<file path="src/rtl/fpu_issue_ctrl.sv">
// fpu_issue_ctrl: issue/collect front end for the combinational bf16 FPU.
// Accepts one request at a time over req_valid/req_ready, holds the operator
// and operands on the FPU for EXEC_CYCLES cycles, captures the result and
// queues {result, rd, is_int} in an in-order response FIFO toward writeback.
//
// Ports:
//   clk_i, rst_i                 clock, async active-high reset
//   req_valid_i / req_ready_o    request handshake
//   req_op_i, req_a_i, req_b_i   operation and operands (bf16 in [31:16])
//   req_mode_i, req_rd_i         conversion mode, destination register tag
//   flush_i                      kill in-flight op and queued responses
//   fpu_operator_o, fpu_operand_a_o, fpu_operand_b_o, fpu_mode_o  to FPU
//   fpu_result_i                 from FPU
//   rsp_valid_o / rsp_ready_i    response handshake (FIFO head)
//   rsp_result_o, rsp_rd_o, rsp_is_int_o  head payload
//   busy_o                       op in flight or responses pending

package fpu_issue_pkg;

  typedef enum logic [3:0] {
    FP_ALU_ADD   = 4'd0,
    FP_ALU_SUB   = 4'd1,
    FP_ALU_MUL   = 4'd2,
    FP_ALU_DIV   = 4'd3,
    FP_ALU_MIN   = 4'd4,
    FP_ALU_MAX   = 4'd5,
    FP_ALU_SGNJ  = 4'd6,
    FP_ALU_CMP   = 4'd7,
    FP_ALU_CLASS = 4'd8,
    FP_ALU_CVT   = 4'd9
  } fp_alu_op_e;

  typedef struct packed {
    logic [31:0] result;
    logic [4:0]  rd;
    logic        is_int;
  } rsp_entry_t;

endpackage

module fpu_issue_ctrl
  import fpu_issue_pkg::*;
#(
  parameter int unsigned EXEC_CYCLES = 1,
  parameter int unsigned RSP_DEPTH   = 2
) (
  input  logic        clk_i,
  input  logic        rst_i,
  input  logic        req_valid_i,
  output logic        req_ready_o,
  input  fp_alu_op_e  req_op_i,
  input  logic [31:0] req_a_i,
  input  logic [31:0] req_b_i,
  input  logic [1:0]  req_mode_i,
  input  logic [4:0]  req_rd_i,
  input  logic        flush_i,
  output fp_alu_op_e  fpu_operator_o,
  output logic [31:0] fpu_operand_a_o,
  output logic [31:0] fpu_operand_b_o,
  output logic [1:0]  fpu_mode_o,
  input  logic [31:0] fpu_result_i,
  output logic        rsp_valid_o,
  input  logic        rsp_ready_i,
  output logic [31:0] rsp_result_o,
  output logic [4:0]  rsp_rd_o,
  output logic        rsp_is_int_o,
  output logic        busy_o
);

  localparam int unsigned CNT_W  = (EXEC_CYCLES > 1) ? $clog2(EXEC_CYCLES) : 1;
  localparam int unsigned PTR_W  = $clog2(RSP_DEPTH);
  localparam int unsigned FILL_W = $clog2(RSP_DEPTH + 1);

  localparam logic [CNT_W-1:0]  CNT_INIT  = CNT_W'(EXEC_CYCLES - 1);
  localparam logic [PTR_W-1:0]  PTR_LAST  = PTR_W'(RSP_DEPTH - 1);
  localparam logic [FILL_W-1:0] FILL_FULL = FILL_W'(RSP_DEPTH);
  localparam logic [FILL_W-1:0] FILL_LAST = FILL_W'(RSP_DEPTH - 1);

  typedef enum logic {
    IDLE = 1'b0,
    EXEC = 1'b1
  } state_e;

  state_e            state_q, state_d;
  logic [CNT_W-1:0]  cnt_q, cnt_d;
  logic [4:0]        rd_q;
  logic              is_int_q;

  rsp_entry_t        mem_q [RSP_DEPTH];
  logic [PTR_W-1:0]  wr_ptr_q, rd_ptr_q;
  logic [FILL_W-1:0] count_q;

  logic accept, capture, pop, exec_done, req_is_int;
  rsp_entry_t head;

  function automatic logic [PTR_W-1:0] ptr_inc(input logic [PTR_W-1:0] p);
    return (p == PTR_LAST) ? '0 : p + PTR_W'(1);
  endfunction

  // Results that land in the integer regfile
  always_comb begin
    req_is_int = 1'b0;
    case (req_op_i)
      FP_ALU_CLASS, FP_ALU_CMP: req_is_int = 1'b1;
      FP_ALU_CVT:               req_is_int = !req_mode_i[1];
      default:                  req_is_int = 1'b0;
    endcase
  end

  // Issue FSM state register
  always_ff @(posedge clk_i or posedge rst_i) begin
    if (rst_i) begin
      state_q <= IDLE;
      cnt_q   <= '0;
    end else begin
      state_q <= state_d;
      cnt_q   <= cnt_d;
    end
  end

  // Next state, handshake and capture decode; flush overrides everything
  always_comb begin
    state_d     = state_q;
    cnt_d       = cnt_q;
    req_ready_o = 1'b0;
    exec_done   = (state_q == EXEC) && (cnt_q == '0);

    case (state_q)
      IDLE:    req_ready_o = (count_q < FILL_FULL);
      // A back-to-back accept coincides with a push, so one extra slot is needed
      EXEC:    req_ready_o = (cnt_q == '0) && (count_q < FILL_LAST);
      default: req_ready_o = 1'b0;
    endcase
    if (flush_i || rst_i) req_ready_o = 1'b0;

    accept  = req_valid_i && req_ready_o;
    capture = exec_done && !flush_i;

    if (flush_i) begin
      state_d = IDLE;
      cnt_d   = '0;
    end else if (accept) begin
      state_d = EXEC;
      cnt_d   = CNT_INIT;
    end else if (exec_done) begin
      state_d = IDLE;
    end else if (state_q == EXEC) begin
      cnt_d = cnt_q - CNT_W'(1);
    end
  end

  // FPU operand/operator registers and per-op tags, loaded on accept only
  always_ff @(posedge clk_i or posedge rst_i) begin
    if (rst_i) begin
      fpu_operator_o  <= FP_ALU_ADD;
      fpu_operand_a_o <= '0;
      fpu_operand_b_o <= '0;
      fpu_mode_o      <= '0;
      rd_q            <= '0;
      is_int_q        <= 1'b0;
    end else if (accept) begin
      fpu_operator_o  <= req_op_i;
      fpu_operand_a_o <= req_a_i;
      fpu_operand_b_o <= req_b_i;
      fpu_mode_o      <= req_mode_i;
      rd_q            <= req_rd_i;
      is_int_q        <= req_is_int;
    end
  end

  assign pop = (count_q != '0) && rsp_ready_i;

  // Response FIFO (circular buffer)
  always_ff @(posedge clk_i or posedge rst_i) begin
    if (rst_i) begin
      wr_ptr_q <= '0;
      rd_ptr_q <= '0;
      count_q  <= '0;
      for (int i = 0; i < int'(RSP_DEPTH); i++) mem_q[i] <= '0;
    end else if (flush_i) begin
      wr_ptr_q <= '0;
      rd_ptr_q <= '0;
      count_q  <= '0;
    end else begin
      if (capture) begin
        mem_q[wr_ptr_q] <= '{result: fpu_result_i, rd: rd_q, is_int: is_int_q};
        wr_ptr_q        <= ptr_inc(wr_ptr_q);
      end
      if (pop) rd_ptr_q <= ptr_inc(rd_ptr_q);
      if (capture && !pop)      count_q <= count_q + FILL_W'(1);
      else if (!capture && pop) count_q <= count_q - FILL_W'(1);
    end
  end

  assign head         = mem_q[rd_ptr_q];
  assign rsp_valid_o  = (count_q != '0);
  assign rsp_result_o = head.result;
  assign rsp_rd_o     = head.rd;
  assign rsp_is_int_o = head.is_int;
  assign busy_o       = (state_q == EXEC) || (count_q != '0);

  // The accept guard must make a push into a full FIFO impossible
  a_no_overflow: assert property (@(posedge clk_i) disable iff (rst_i)
                                  !(capture && (count_q == FILL_FULL)));

endmodule

</file>
<file path="config.mk">
export PLATFORM = asap7
export DESIGN_NAME = fpu_issue_ctrl
export DESIGN_NICKNAME = d
export VERILOG_FILES = /design/src/rtl/fpu_issue_ctrl.sv
export SDC_FILE = /design/constraint.sdc
export NUM_CORES = 1
export LEC_CHECK = 0
export ABC_AREA = 1
export BUFFER_PORTS_ARGS = -buffer_cell BUFx2_ASAP7_75t_R
export CAP_MARGIN = 20
export CORE_ASPECT_RATIO = 1.75
export CORE_MARGIN = 2
export CORE_UTILIZATION = 35
export CORNER = TC
export DETAILED_ROUTE_END_ITERATION = 16
export GPL_TIMING_DRIVEN = 0
export MAX_ROUTING_LAYER = M5
export PLACE_DENSITY = 0.54
export SYNTH_ARGS = -nofsm -noshare
export SYNTH_HDL_FRONTEND = slang
export SYNTH_SLANG_ARGS = --single-unit
</file>
<file path="constraint.sdc">
# times in ps, capacitances in fF
create_clock -name clk_i -period 770 [get_ports clk_i]
set_clock_uncertainty 15 [all_clocks]
set_input_delay 38.5 -clock clk_i [delete_from_list [all_inputs] [get_ports clk_i]]
set_output_delay 38.5 -clock clk_i [all_outputs]
set_load 2 [all_outputs]
</file>
==> impl_results.md, run 1 <==
* Post-synthesis adder-cell area fraction at 0
* Clock tree from TritonCTS: done
* Number of DRC violations after detailed-routing iteration 0 at around 140
* Congestion Overflow GR at 0
* Commonest non-fill, non-tap cell in the layout: BUFx2_ASAP7_75t_R
* Slack of the worst reg-to-reg path at 464 ps
* Vias in the first global route at 9332
* Die width at 17.95 µm
* Final setup fails at 0
* Global placer's final weighted congestion at 0.6065
* Hold WS at approximately 1.5 ps
* Min-Delay Path Class: input port to flip-flop
* Final-layout setup total negative slack at 0 ps
* Total routing resource utilization after global routing at 0.1012
* Reg area at 59.89 µm²
* Area growth, synth to finish at 50.66%
* TritonCTS sink count at 158
* Fin crit period at 442.5 ps
* Routed M2 length at ~1100 µm
* Power density over the cells at 7530 nW/µm²
* Worst setup path end: req_ready_o
* R2r startpoint: count_q[0]
* Critical path class: input port to output pin
* Number of port buffers at 222
* Most frequent cells in the layout: 581 x BUFx2_ASAP7_75t_R, 158 x DFFASRHQNx1_ASAP7_75t_R, 158 x TIEHIx1_ASAP7_75t_R
* Clock-pin slew on the worst setup and hold paths at 13 ps
* Distinct cells, synth at 26
* Flip-flop and latch count after synthesis at 158
* Maximum resistive drop on vdd at 2.246 mV
* Final cycle utilization of the critical path at 0.5747
* Share of async-settable or async-resettable flops after synthesis at 1.000
* Setup repair after global routing missed its margin: no
* Number of hold violations in the final report at 0
* Wire per inst at 1.848 µm
* Top_reg_cell synth: DFFASRHQNx1_ASAP7_75t_R
* Reported max-cap violation count at 0
* Xor and xnor fraction of the mapped netlist area at 0.001346
* Simple-gate share of the synthesized area at 0.2336
* # IOs at 223
* Endpoint type of the worst setup path: output pin
* Layout cell share with drive strength beyond 1 at 0.4375
* Avg Inst Size Synth at around 0.14 µm²
* Maximum number of buffers from clock root to sink at 2
* Synthesized instance count at 831
* Fraction of the yosys area taken by sequential cells at 0.5026
* Die area at 509.9 µm²
* Via density at 5.511
* Transition time at the pin with the least slew margin at 94.97 ps
* Final Slew Violations at 0
* Area share of the leading cell type in the synthesized netlist at 0.5026
* Initial cell density of the core at 0.3573
* Core outline area at 333.5 µm²
* Area taken by multi-input logic gates at 48.49 µm²
* Synthesized area at around 120 µm²
* Number of nets with antenna violations after detailed routing at 0
* Via count at 9672
* Detailed-route wire length at between 3000 and 4000 µm
* M4 wire length at between 400 and 500 µm
* Number of placement rows at between 80 and 90
* Fmax achieved at 2.260 GHz
* Filler cells at 1887
* Endpoint of the worst register-to-register path: fpu_operand_a_o[31]
* Instance area after placement at 148.3 µm²
* Library cell occupying the most area in the post-synthesis netlist: DFFASRHQNx1_ASAP7_75t_R
* Startpoint Class: input port
* Leakage power at 131.0 nW
* M3 routed WL at 1546 µm
* DPL Wire Length at 2385 µm
* Number of nets in the final layout at 1676
* Total of warnings raised by yosys at 1
* H-tree depth at 4
* Largest fanout on the critical path at 58
* Startpoint of the tightest hold check path: flush_i
* Start point of the critical path: rst_i
* Die extent in y at 28.41 µm
* Arr. time, crit path at a little under 400 ps
* Share of the synthesized area in compound gates (AO/OA/AOI/OAI) at 0.1720
* Number of buffers added for setup after CTS at 0
* Clock latency on the worst-skew pair at 79 ps
* Post-route cell area at 179.5 µm²
* Data required time at the worst endpoint at 717 ps
* Cells taking the most area after synthesis: DFFASRHQNx1_ASAP7_75t_R 50%, NAND2x1_ASAP7_75t_R 9.7%, NOR2x1_ASAP7_75t_R 8.7%
* Main combinational cell family by area after synthesis: simple AND/OR/NAND/NOR gates
* Number of diodes at 0
* Maximum number of pins on one net before global-route repair at 59
* Clock Root Buffer: BUFx8_ASAP7_75t_R
* Detailed-route DRC error count at 0
* Wire length of the first global-routing pass at 4993 µm
* Status: complete, no violations
* Relative slew slack at 0.7032
* Number of iterations in the first detailed-routing pass at 4
* Worst Reg2Reg Path Length in Cells at 8
* Number of buffers added by the clock tree synthesis step at 17
==> report_power, final <==
| part | internal, mW | switching, mW |
|---|---|---|
| logic | 0.282 | 0.318 |
| registers | 0.407 | 0.0640 |
| clock network | 0.168 | 0.112 |
==> cell usage after synthesis, types with 3 or more instances <==
| master | number |
|---|---|
| AND2x2_ASAP7_75t_R | 3 |
| AO21x1_ASAP7_75t_R | 107 |
| AO21x2_ASAP7_75t_R | 10 |
| AOI21x1_ASAP7_75t_R | 3 |
| BUFx12f_ASAP7_75t_R | 4 |
| BUFx2_ASAP7_75t_R | 25 |
| BUFx3_ASAP7_75t_R | 11 |
| BUFx5_ASAP7_75t_R | 3 |
| BUFx6f_ASAP7_75t_R | 5 |
| DFFASRHQNx1_ASAP7_75t_R | 158 |
| INVx1_ASAP7_75t_R | 123 |
| INVx2_ASAP7_75t_R | 4 |
| NAND2x1_ASAP7_75t_R | 132 |
| NAND2x2_ASAP7_75t_R | 26 |
| NAND3x1_ASAP7_75t_R | 3 |
| NOR2x1_ASAP7_75t_R | 118 |
| OAI21x1_ASAP7_75t_R | 82 |
| OR3x1_ASAP7_75t_R | 3 |
==> cell type report <==
class,count,area share
Buffer,49,0.02802
Clock buffer,21,0.03289
Clock inverter,11,0.005685
Inverter,128,0.03200
Multi-Input combinational cell,495,0.2701
Sequential cell,158,0.3336
Tap cell,178,0.02891
Tie cell,158,0.03850
Timing Repair Buffer,557,0.2302
==> how the worst min path moves through the flow <==
stage / to / slack, ps / cells after the start
after floorplan: rd_q[0] / 31 / 2
after global placement: fpu_operand_a_o[14] / 49 / 3
final: cnt_q / 1 / 4
after detailed placement: fpu_operand_a_o[8] / 46 / 2
after global routing: fpu_operand_b_o[10] / 0.3 / 5
after CTS: mem_q[50] / -35 / 2
==> critical path, stage by stage <==
cell and delay (ps):
BUFx2_ASAP7_75t_R 13, BUFx2_ASAP7_75t_R 16, BUFx2_ASAP7_75t_R 16, BUFx2_ASAP7_75t_R 22
INVx5_ASAP7_75t_R 18, BUFx24_ASAP7_75t_R 47, BUFx24_ASAP7_75t_R 42, NAND3x2_ASAP7_75t_R 28
INVx1_ASAP7_75t_R 20, NAND2x2_ASAP7_75t_R 26, BUFx12f_ASAP7_75t_R 27, BUFx12f_ASAP7_75t_R 22
INVx1_ASAP7_75t_R 8, BUFx2_ASAP7_75t_R 22
==> sequential cells by signal, summed over array words and instances (netlist names), 2 cells and up <==
signal	cells
fpu_mode_o	2
mem_q	76
fpu_operand_a_o	32
rd_q	5
count_q	2
fpu_operator_o	4
fpu_operand_b_o	32
==> per-layer routing <==
layer / global-route usage / vias up / part of all wire
M7: - / - / 0
M6: - / 0 / 0
M5: 0.02407 / 0 / 0.038
M4: 0.05632 / 96 / 0.14
M3: 0.1538 / 496 / 0.48
M2: 0.1477 / 5236 / 0.35
M1: - / 3844 / -
==> repair_timing <==
item / in CTS / in global routing
hold endpoints to repair: 193 / 32
resized for setup: 0 / 0
hold buffers: 287 / 46
==> through the flow <==
step	power, mW	utilization	setup WS, ps	instances
floorplan	0.8691	-	283.9	988
global placement	1.033	0.4420	135.0	1388
detailed placement	1.036	0.4448	357.3	1390
CTS	1.362	0.5283	324.4	1709
global route	1.410	0.5383	298.1	1755
finish	1.352	0.5383	327.5	1755
==> cells by family after synthesis <==
logic type,count (synthesis)
simple gates,290
flops,158
compound gates,204
xor+xnor,1
buf+inv,177
other cells,1
Power figures use the tool's default switching activity.
==> inputs of run 2 (changes only) <==
--- a/config.mk
+++ b/config.mk
@@ -5,7 +5,7 @@
 export SDC_FILE = /design/constraint.sdc
 export NUM_CORES = 1
 export LEC_CHECK = 0
-export ABC_AREA = 1
+export ABC_AREA = 0
 export BUFFER_PORTS_ARGS = -buffer_cell BUFx2_ASAP7_75t_R
 export CAP_MARGIN = 20
 export CORE_ASPECT_RATIO = 1.75
@@ -15,7 +15,7 @@
 export DETAILED_ROUTE_END_ITERATION = 16
 export GPL_TIMING_DRIVEN = 0
 export MAX_ROUTING_LAYER = M5
-export PLACE_DENSITY = 0.54
+export PLACE_DENSITY = 0.57
 export SYNTH_ARGS = -nofsm -noshare
 export SYNTH_HDL_FRONTEND = slang
 export SYNTH_SLANG_ARGS = --single-unit
==> constraint.sdc (replaced) <==
# times in ps, capacitances in fF
create_clock -name clk_i -period 360 [get_ports clk_i]
set_clock_uncertainty 15 [all_clocks]
set_input_delay 18 -clock clk_i [delete_from_list [all_inputs] [get_ports clk_i]]
set_output_delay 18 -clock clk_i [all_outputs]
set_load 2 [all_outputs]
==> impl_results.md, run 2 <==
* Die extent in y at 27.38 µm (-3.6%)
* Dominant cell by count in the synthesized netlist: NAND2x1_ASAP7_75t_R
* Synthesized area at 109.3 µm² (-8.3%)
* Slack of the worst reg-to-reg path at 51 ps (-413 ps)
* Overall power at 1.914 mW (+42%)
* Area growth, synth to finish at 64.92%
* Critical path class: flip-flop to output pin
* Xor and xnor fraction of the mapped netlist area at 0.001468 (+0.0001218)
* Number of iterations in the first detailed-routing pass at 4 (unchanged)
* H-tree depth at 4 (unchanged)
* Number of nets in the final layout at 1715 (+2.3%)
* Data required time at the worst endpoint at 327 ps (-390 ps)
* Instance area after placement at 138.1 µm² (-6.9%)
* Maximum number of buffers from clock root to sink at 2 (unchanged)
* Avg Inst Size Synth at 0.1493 µm² (+4.1%)
* Wire length of the first global-routing pass at 4615 µm (-7.6%)
* Min-Delay Path Depth at 5 (+1)
* Layout cell share with drive strength beyond 1 at 0.5953 (+0.1578)
* TritonCTS sink count at 158 (unchanged)
* Congestion Overflow GR at 0 (unchanged)
* Largest registers: mem_q (76), fpu_operand_a_o (32), fpu_operand_b_o (32)
* Total of warnings raised by yosys at 1 (unchanged)
* Placed Cells at 1282 (-7.8%)
* Distinct cells, synth at 24 (-7.7%)
* Clock latency on the worst-skew pair at 78 ps (about the same)
* Number of nets with antenna violations after detailed routing at 0 (unchanged)
* Initial cell density of the core at 0.3584 (+0.001120)
* Clock Root Buffer: BUFx8_ASAP7_75t_R
* Sequence of cells on the critical path: BUFx2 > BUFx2 > BUFx2 > OA21x2 > BUFx2
* Fmax achieved at 2.955 GHz
* Max FFs per register at 76 (unchanged)
* Number of hold violations in the final report at 0 (unchanged)
* Post-route cell area at 180.2 µm² (+0.39%)
* DPL Wire Length at 2139 µm (-10%)
* Clock-pin slew on the worst setup and hold paths at 13 ps (about the same)
* Fraction of the yosys area taken by sequential cells at 0.5481 (+0.04547)
* Critical path's slowest cell: DFFASRHQNx1_ASAP7_75t_R
* Maximum resistive drop on vdd at 4.340 mV (+93%)
* Largest stage delay on the critical path at 53 ps (+6 ps)
* Number of placement rows at 85 (-4.5%)
* Transition time at the pin with the least slew margin at 222.3 ps (+127.4 ps)
* M4 wire length at 418 µm (-6.5%)
* Via density at 5.455 (-1.0%)
* Detailed-route DRC error count at 0 (unchanged)
* Library cell occupying the most area in the post-synthesis netlist: DFFASRHQNx1_ASAP7_75t_R
* Number of diodes at 0 (unchanged)
* Simple-gate share of the synthesized area at 0.1682 (-0.06533)
* Number of buffers added by the clock tree synthesis step at 17 (unchanged)
* # IOs at 223 (unchanged)
* Library cell appearing most often on the critical path: BUFx2_ASAP7_75t_R
* Routed M2 length at 1119 µm (-0.80%)
* Number of standard cells in the layout, taps in and fillers out at 1786 (+1.8%)
* Number of port buffers at 221 (-0.45%)
* Setup repair after global routing missed its margin: no
* Top_reg_cell synth: DFFASRHQNx1_ASAP7_75t_R
* Global placer's final weighted congestion at 0.6263 (+3.3%)
* Status: complete, no violations
* Final cycle utilization of the critical path at 0.9400
* Wire per inst at 1.784 µm (-3.5%)
* Most frequent cells in the layout: 711 x BUFx2_ASAP7_75t_R, 180 x NAND2x1_ASAP7_75t_R, 179 x OA21x2_ASAP7_75t_R
* Vias in the first global route at 8660 (-7.2%)
* Hold WS at 1.292 ps (-0.1678 ps)
* Area share of the leading cell type in the synthesized netlist at 0.5481 (+0.04547)
* Final-layout setup total negative slack at 0 ps (unchanged)
* Flip-flop and latch count after synthesis at 158 (unchanged)
* Number of DRC violations after detailed-routing iteration 0 at 98 (-29%)
* Commonest non-fill, non-tap cell in the layout: BUFx2_ASAP7_75t_R
* Endpoint of the worst register-to-register path: mem_q[29]
* Detailed-route wire length at 3187 µm (-1.8%)
* Util after Layout at 0.5912 (+0.05283)
* Post-synthesis adder-cell area fraction at 0 (unchanged)
* Fin crit period at between 300 and 400 ps
* Final setup fails at 0 (unchanged)
* Die width at 17.36 µm (-3.3%)
* Power density over the cells at 10620 nW/µm² (+41%)
* Post-route setup slack at 21.60 ps (-305.9 ps)
* Number of buffers added for setup after CTS at 0 (unchanged)
* Core outline area at 304.9 µm² (-8.6%)
* Die area at 475.1 µm² (-6.8%)
* Share of async-settable or async-resettable flops after synthesis at 1.000 (unchanged)
* Total routing resource utilization after global routing at 0.1000 (-0.001141)
* Sink of the worst hold path: fpu_mode_o[1]
* Clock tree from TritonCTS: done
* R2r startpoint: cnt_q
* Synthesized instance count at 732 (-12%)
* Via count at 9743 (+0.73%)
* Most flop-heavy register: mem_q
* Relative slew slack at 0.3052 (-0.3980)
* M3 routed WL at 1519 µm (-1.7%)
* Top layer reached by signal wires: M5
* Arr. time, crit path at 305 ps (-84 ps)
* Final Slew Violations at 0 (unchanged)
* Min-Delay Path Class: input port to flip-flop
* Setup slack at placement at 74.78 ps (-282.6 ps)
* Worst Reg2Reg Path Length in Cells at 8 (unchanged)
* Endpoint type of the worst setup path: output pin
* Reported max-cap violation count at 0 (unchanged)
* Largest fanout on the critical path at 10 (-83%)
* Startpoint Class: flip-flop
* Startpoint of the tightest hold check path: req_mode_i[1]
* Share of the synthesized area in compound gates (AO/OA/AOI/OAI) at 0.1907 (+0.01863)
* Maximum number of pins on one net before global-route repair at 64 (+8.5%)
* Main combinational cell family by area after synthesis: compound AO/OA/AOI/OAI gates
* Leakage power at 141.3 nW (+7.8%)
* Cells taking the most area after synthesis: DFFASRHQNx1_ASAP7_75t_R 55%, OA21x2_ASAP7_75t_R 17%, NAND2x1_ASAP7_75t_R 14%
* Leading post-synthesis cells by instance count: 180 x NAND2x1_ASAP7_75t_R, 179 x OA21x2_ASAP7_75t_R, 158 x DFFASRHQNx1_ASAP7_75t_R
## run 2: cell count changes in the layout (fill, tap and decap cells not counted), moves of 9 or more
cell and delta:
NAND2x2_ASAP7_75t_R -26, NAND2x1_ASAP7_75t_R +48, OA21x2_ASAP7_75t_R +177, OAI21x1_ASAP7_75t_R -81, AO21x1_ASAP7_75t_R -105, AO21x2_ASAP7_75t_R -10, NOR2x1_ASAP7_75t_R -115, BUFx2_ASAP7_75t_R +130
AND4x1_ASAP7_75t_R +9, BUFx6f_ASAP7_75t_R +11, AOI21x1_ASAP7_75t_R +13
## run 2: power breakdown
| group | internal (mW) | switching, mW |
|---|---|---|
| clock network | 0.427 | 0.226 |
| registers | 0.599 | 0.0763 |
| logic | 0.351 | 0.235 |
| total | 1.38 | 0.537 |
## run 2: worst max path at each step
stage	from	to	slack, ps	cells after the start
CTS	rd_ptr_q	rsp_result_o[27]	17	5
floorplan	count_q[0]	rd_q[0]	93	6
finish	rd_ptr_q	rsp_result_o[27]	22	5
detailed placement	count_q[0]	rd_q[0]	75	6
global placement	rst_i	mem_q[34]	26	2
global route	rd_ptr_q	rsp_result_o[27]	8	5
## run 2: kinds of logic after synthesis
logic type,Yosys count
and+or+nand+nor,208
AOI/OAI and AO/OA,201
buffers and inverters,163
DFF,158
xor gates and xnor gates,1
other,1
## run 2: worst max-delay path: cells and delay by family, from the launching register on
kind	cells	cell delay [ps]
AOI/OAI and AO/OA	1	34
buffers and inverters	4	137
DFF	1	53
## run 2: routing by layer
layer  vias to the layer above  GRT usage
M1                        3863          -
M2                        5283     0.1521
M3                         489     0.1488
M6                           0          -
M7                           -          -
M4                         108    0.04905
M5                           0    0.02857
## run 2: area by class of cell
cell class | count | area (µm²)
multi-input cells | 410 | 39.38
tie cells | 158 | 6.911
fillers | 1570 | 124.6
clock inverters | 5 | 0.4082
clock buffers | 27 | 7.261
repair buffers | 695 | 51.39
well taps | 170 | 4.957
inverters | 118 | 5.234
flip-flops and latches | 158 | 59.89
plain buffers | 45 | 4.782
## run 2: timing repair
item | CTS | global route
gates resized for setup | 0 | 0
hold endpoints to repair | 194 | 175
hold buffers | 265 | 207
==> inputs of run 3 (changes only) <==
--- a/config.mk
+++ b/config.mk
@@ -15,7 +15,6 @@
 export DETAILED_ROUTE_END_ITERATION = 16
 export GPL_TIMING_DRIVEN = 0
 export MAX_ROUTING_LAYER = M5
-export PLACE_DENSITY = 0.57
 export SYNTH_ARGS = -nofsm -noshare
 export SYNTH_HDL_FRONTEND = slang
 export SYNTH_SLANG_ARGS = --single-unit
==> impl_results.md, run 3 (synthesized netlist as in run 2, its figures left out) <==
* Status: complete, no violations
* Number of placement rows at 85 (unchanged)
* Maximum resistive drop on vdd at 4.318 mV (-0.51%)
* Number of standard cells in the layout, taps in and fillers out at 1781 (-0.28%)
* # IOs at 223 (unchanged)
* Reported max-cap violation count at 0 (unchanged)
* Top layer reached by signal wires: M5
* Data required time at the worst endpoint at 327 ps (about the same)
* Post-route cell area at 179.2 µm² (-0.57%)
* Final Slew Violations at 0 (unchanged)
* Largest stage delay on the critical path at 54 ps (about the same)
* Routed M2 length at 1141 µm (+2.0%)
* Instance area after placement at 138.1 µm² (unchanged)
* Final setup fails at 0 (unchanged)
* Die area at 475.1 µm² (unchanged)
* Area growth, synth to finish at 63.98%
* Min-Delay Path Class: input port to flip-flop
* Util after Layout at 0.5878 (-0.003396)
* Core outline area at 304.9 µm² (unchanged)
* Number of iterations in the first detailed-routing pass at 4 (unchanged)
* Number of DRC violations after detailed-routing iteration 0 at 163 (+66%)
* Overall power at 1.863 mW (-2.6%)
* TritonCTS sink count at 158 (unchanged)
* Setup slack at placement at 75.36 ps (+0.5827 ps)
* Most frequent cells in the layout: 710 x BUFx2_ASAP7_75t_R, 180 x NAND2x1_ASAP7_75t_R, 179 x OA21x2_ASAP7_75t_R
* Startpoint Class: flip-flop
* Critical path's slowest cell: DFFASRHQNx1_ASAP7_75t_R
* Largest registers: mem_q (76), fpu_operand_a_o (32), fpu_operand_b_o (32)
* Maximum number of buffers from clock root to sink at 2 (unchanged)
* Clock Root Buffer: BUFx8_ASAP7_75t_R
* DPL Wire Length at 2152 µm (+0.63%)
* Clock latency on the worst-skew pair at 81 ps (+3 ps)
* Clock tree from TritonCTS: done
* Die extent in y at 27.38 µm (unchanged)
* Number of hold violations in the final report at 0 (unchanged)
* Commonest non-fill, non-tap cell in the layout: BUFx2_ASAP7_75t_R
* Placed Cells at 1282 (unchanged)
* Initial cell density of the core at 0.3584 (unchanged)
* Number of nets in the final layout at 1711 (-0.23%)
* Post-CTS sizing at 0 (unchanged)
* Layout cell share with drive strength beyond 1 at 0.5940 (-0.001256)
* Sequence of cells on the critical path: BUFx2 > BUFx2 > BUFx2 > OA21x2 > BUFx2
* Critical path class: flip-flop to output pin
* Leakage power at 139.7 nW (-1.1%)
* Number of port buffers at 221 (unchanged)
* Detailed-route wire length at 3235 µm (+1.5%)
* Hold WS at 2.946 ps (+1.654 ps)
* Max FFs per register at 76 (unchanged)
* Arr. time, crit path at 311 ps (+5 ps)
* Clock-pin slew on the worst setup and hold paths at 13 ps (about the same)
* Fmax achieved at 2.910 GHz (-1.5%)
* Most flop-heavy register: mem_q
* Via density at 5.493 (+0.69%)
* Total routing resource utilization after global routing at 0.1000 (about the same)
* Fin crit period at 343.6 ps (+5.240 ps)
* Relative slew slack at 0.2811 (-0.02410)
* Via count at 9783 (+0.41%)
* Final cycle utilization of the critical path at 0.9546 (+0.01456)
* Number of diodes at 0 (unchanged)
* Detailed-route DRC error count at 0 (unchanged)
* Number of nets with antenna violations after detailed routing at 0 (unchanged)
* M3 routed WL at 1600 µm (+5.3%)
* Setup repair after global routing missed its margin: no
* H-tree depth at 4 (unchanged)
* Vias in the first global route at 8682 (+0.25%)
* Power density over the cells at 10400 nW/µm² (-2.1%)
* Post-route setup slack at 16.36 ps (-5.240 ps)
* Die width at 17.36 µm (unchanged)
* Maximum number of pins on one net before global-route repair at 59 (-7.8%)
* Global placer's final weighted congestion at 0.6133 (-2.1%)
* Final-layout setup total negative slack at 0 ps (unchanged)
* Library cell appearing most often on the critical path: BUFx2_ASAP7_75t_R
* Largest fanout on the critical path at 10 (unchanged)
* Transition time at the pin with the least slew margin at 230.0 ps (+7.712 ps)
* M4 wire length at 375 µm (-10%)
* Endpoint type of the worst setup path: output pin
* Number of buffers added by the clock tree synthesis step at 17 (unchanged)
* Wire length of the first global-routing pass at 4632 µm (+0.37%)
* Congestion Overflow GR at 0 (unchanged)
* Wire per inst at 1.816 µm (+1.8%)
==> run 3: area by class of cell <==
class | instances | area [µm²]
tap | 170 | 4.957
inverter | 118 | 5.234
multi-input combinational | 410 | 39.38
buffer | 45 | 4.782
sequential | 158 | 59.89
tie | 158 | 6.911
timing repair buffer | 691 | 51.10
clock buffer | 24 | 6.284
clock inverter | 7 | 0.6415
fill | 1515 | 125.7
==> run 3: final timing paths <==
path | from | to | slack [ps] | cells after the start
min in group asynchronous | rst_i | fpu_operand_a_o[27] | 8 | 6
max in group asynchronous | rst_i | mem_q[66] | 214 | 6
max reg2reg | cnt_q | mem_q[31] | 50 | 8
max | rd_ptr_q | rsp_result_o[28] | 16 | 5
min reg2reg | mem_q[4] | mem_q[4] | 42 | 1
min | fpu_result_i[0] | mem_q[44] | 3 | 5
==> run 3: per-layer routing <==
metal / vias to the layer above / track usage
M6: 0 / -
M3: 564 / 0.1519
M5: 0 / 0.02766
M4: 102 / 0.04527
M7: - / -
M1: 3854 / -
M2: 5263 / 0.1526
==> run 3: power by group <==
group | internal [mW] | switching, mW | total [mW]
Combinational | 0.350 | 0.237 | 0.587
Sequential | 0.599 | 0.0765 | 0.675
Clock | 0.373 | 0.228 | 0.601
Total | 1.32 | 0.541 | 1.86
==> run 3: timing repair <==
action / 4_1_cts / 5_1_grt
setup buffers: 0 / 0
hold buffers: 264 / 204
hold endpoints to repair: 194 / 205
setup endpoints to repair: 0 / 0
==> run 3: critical path, delay by kind of cell (launching register included) <==
kind / cells / cell delay [ps]
buf+inv: 4 / 139
flops: 1 / 54
compound gates: 1 / 33
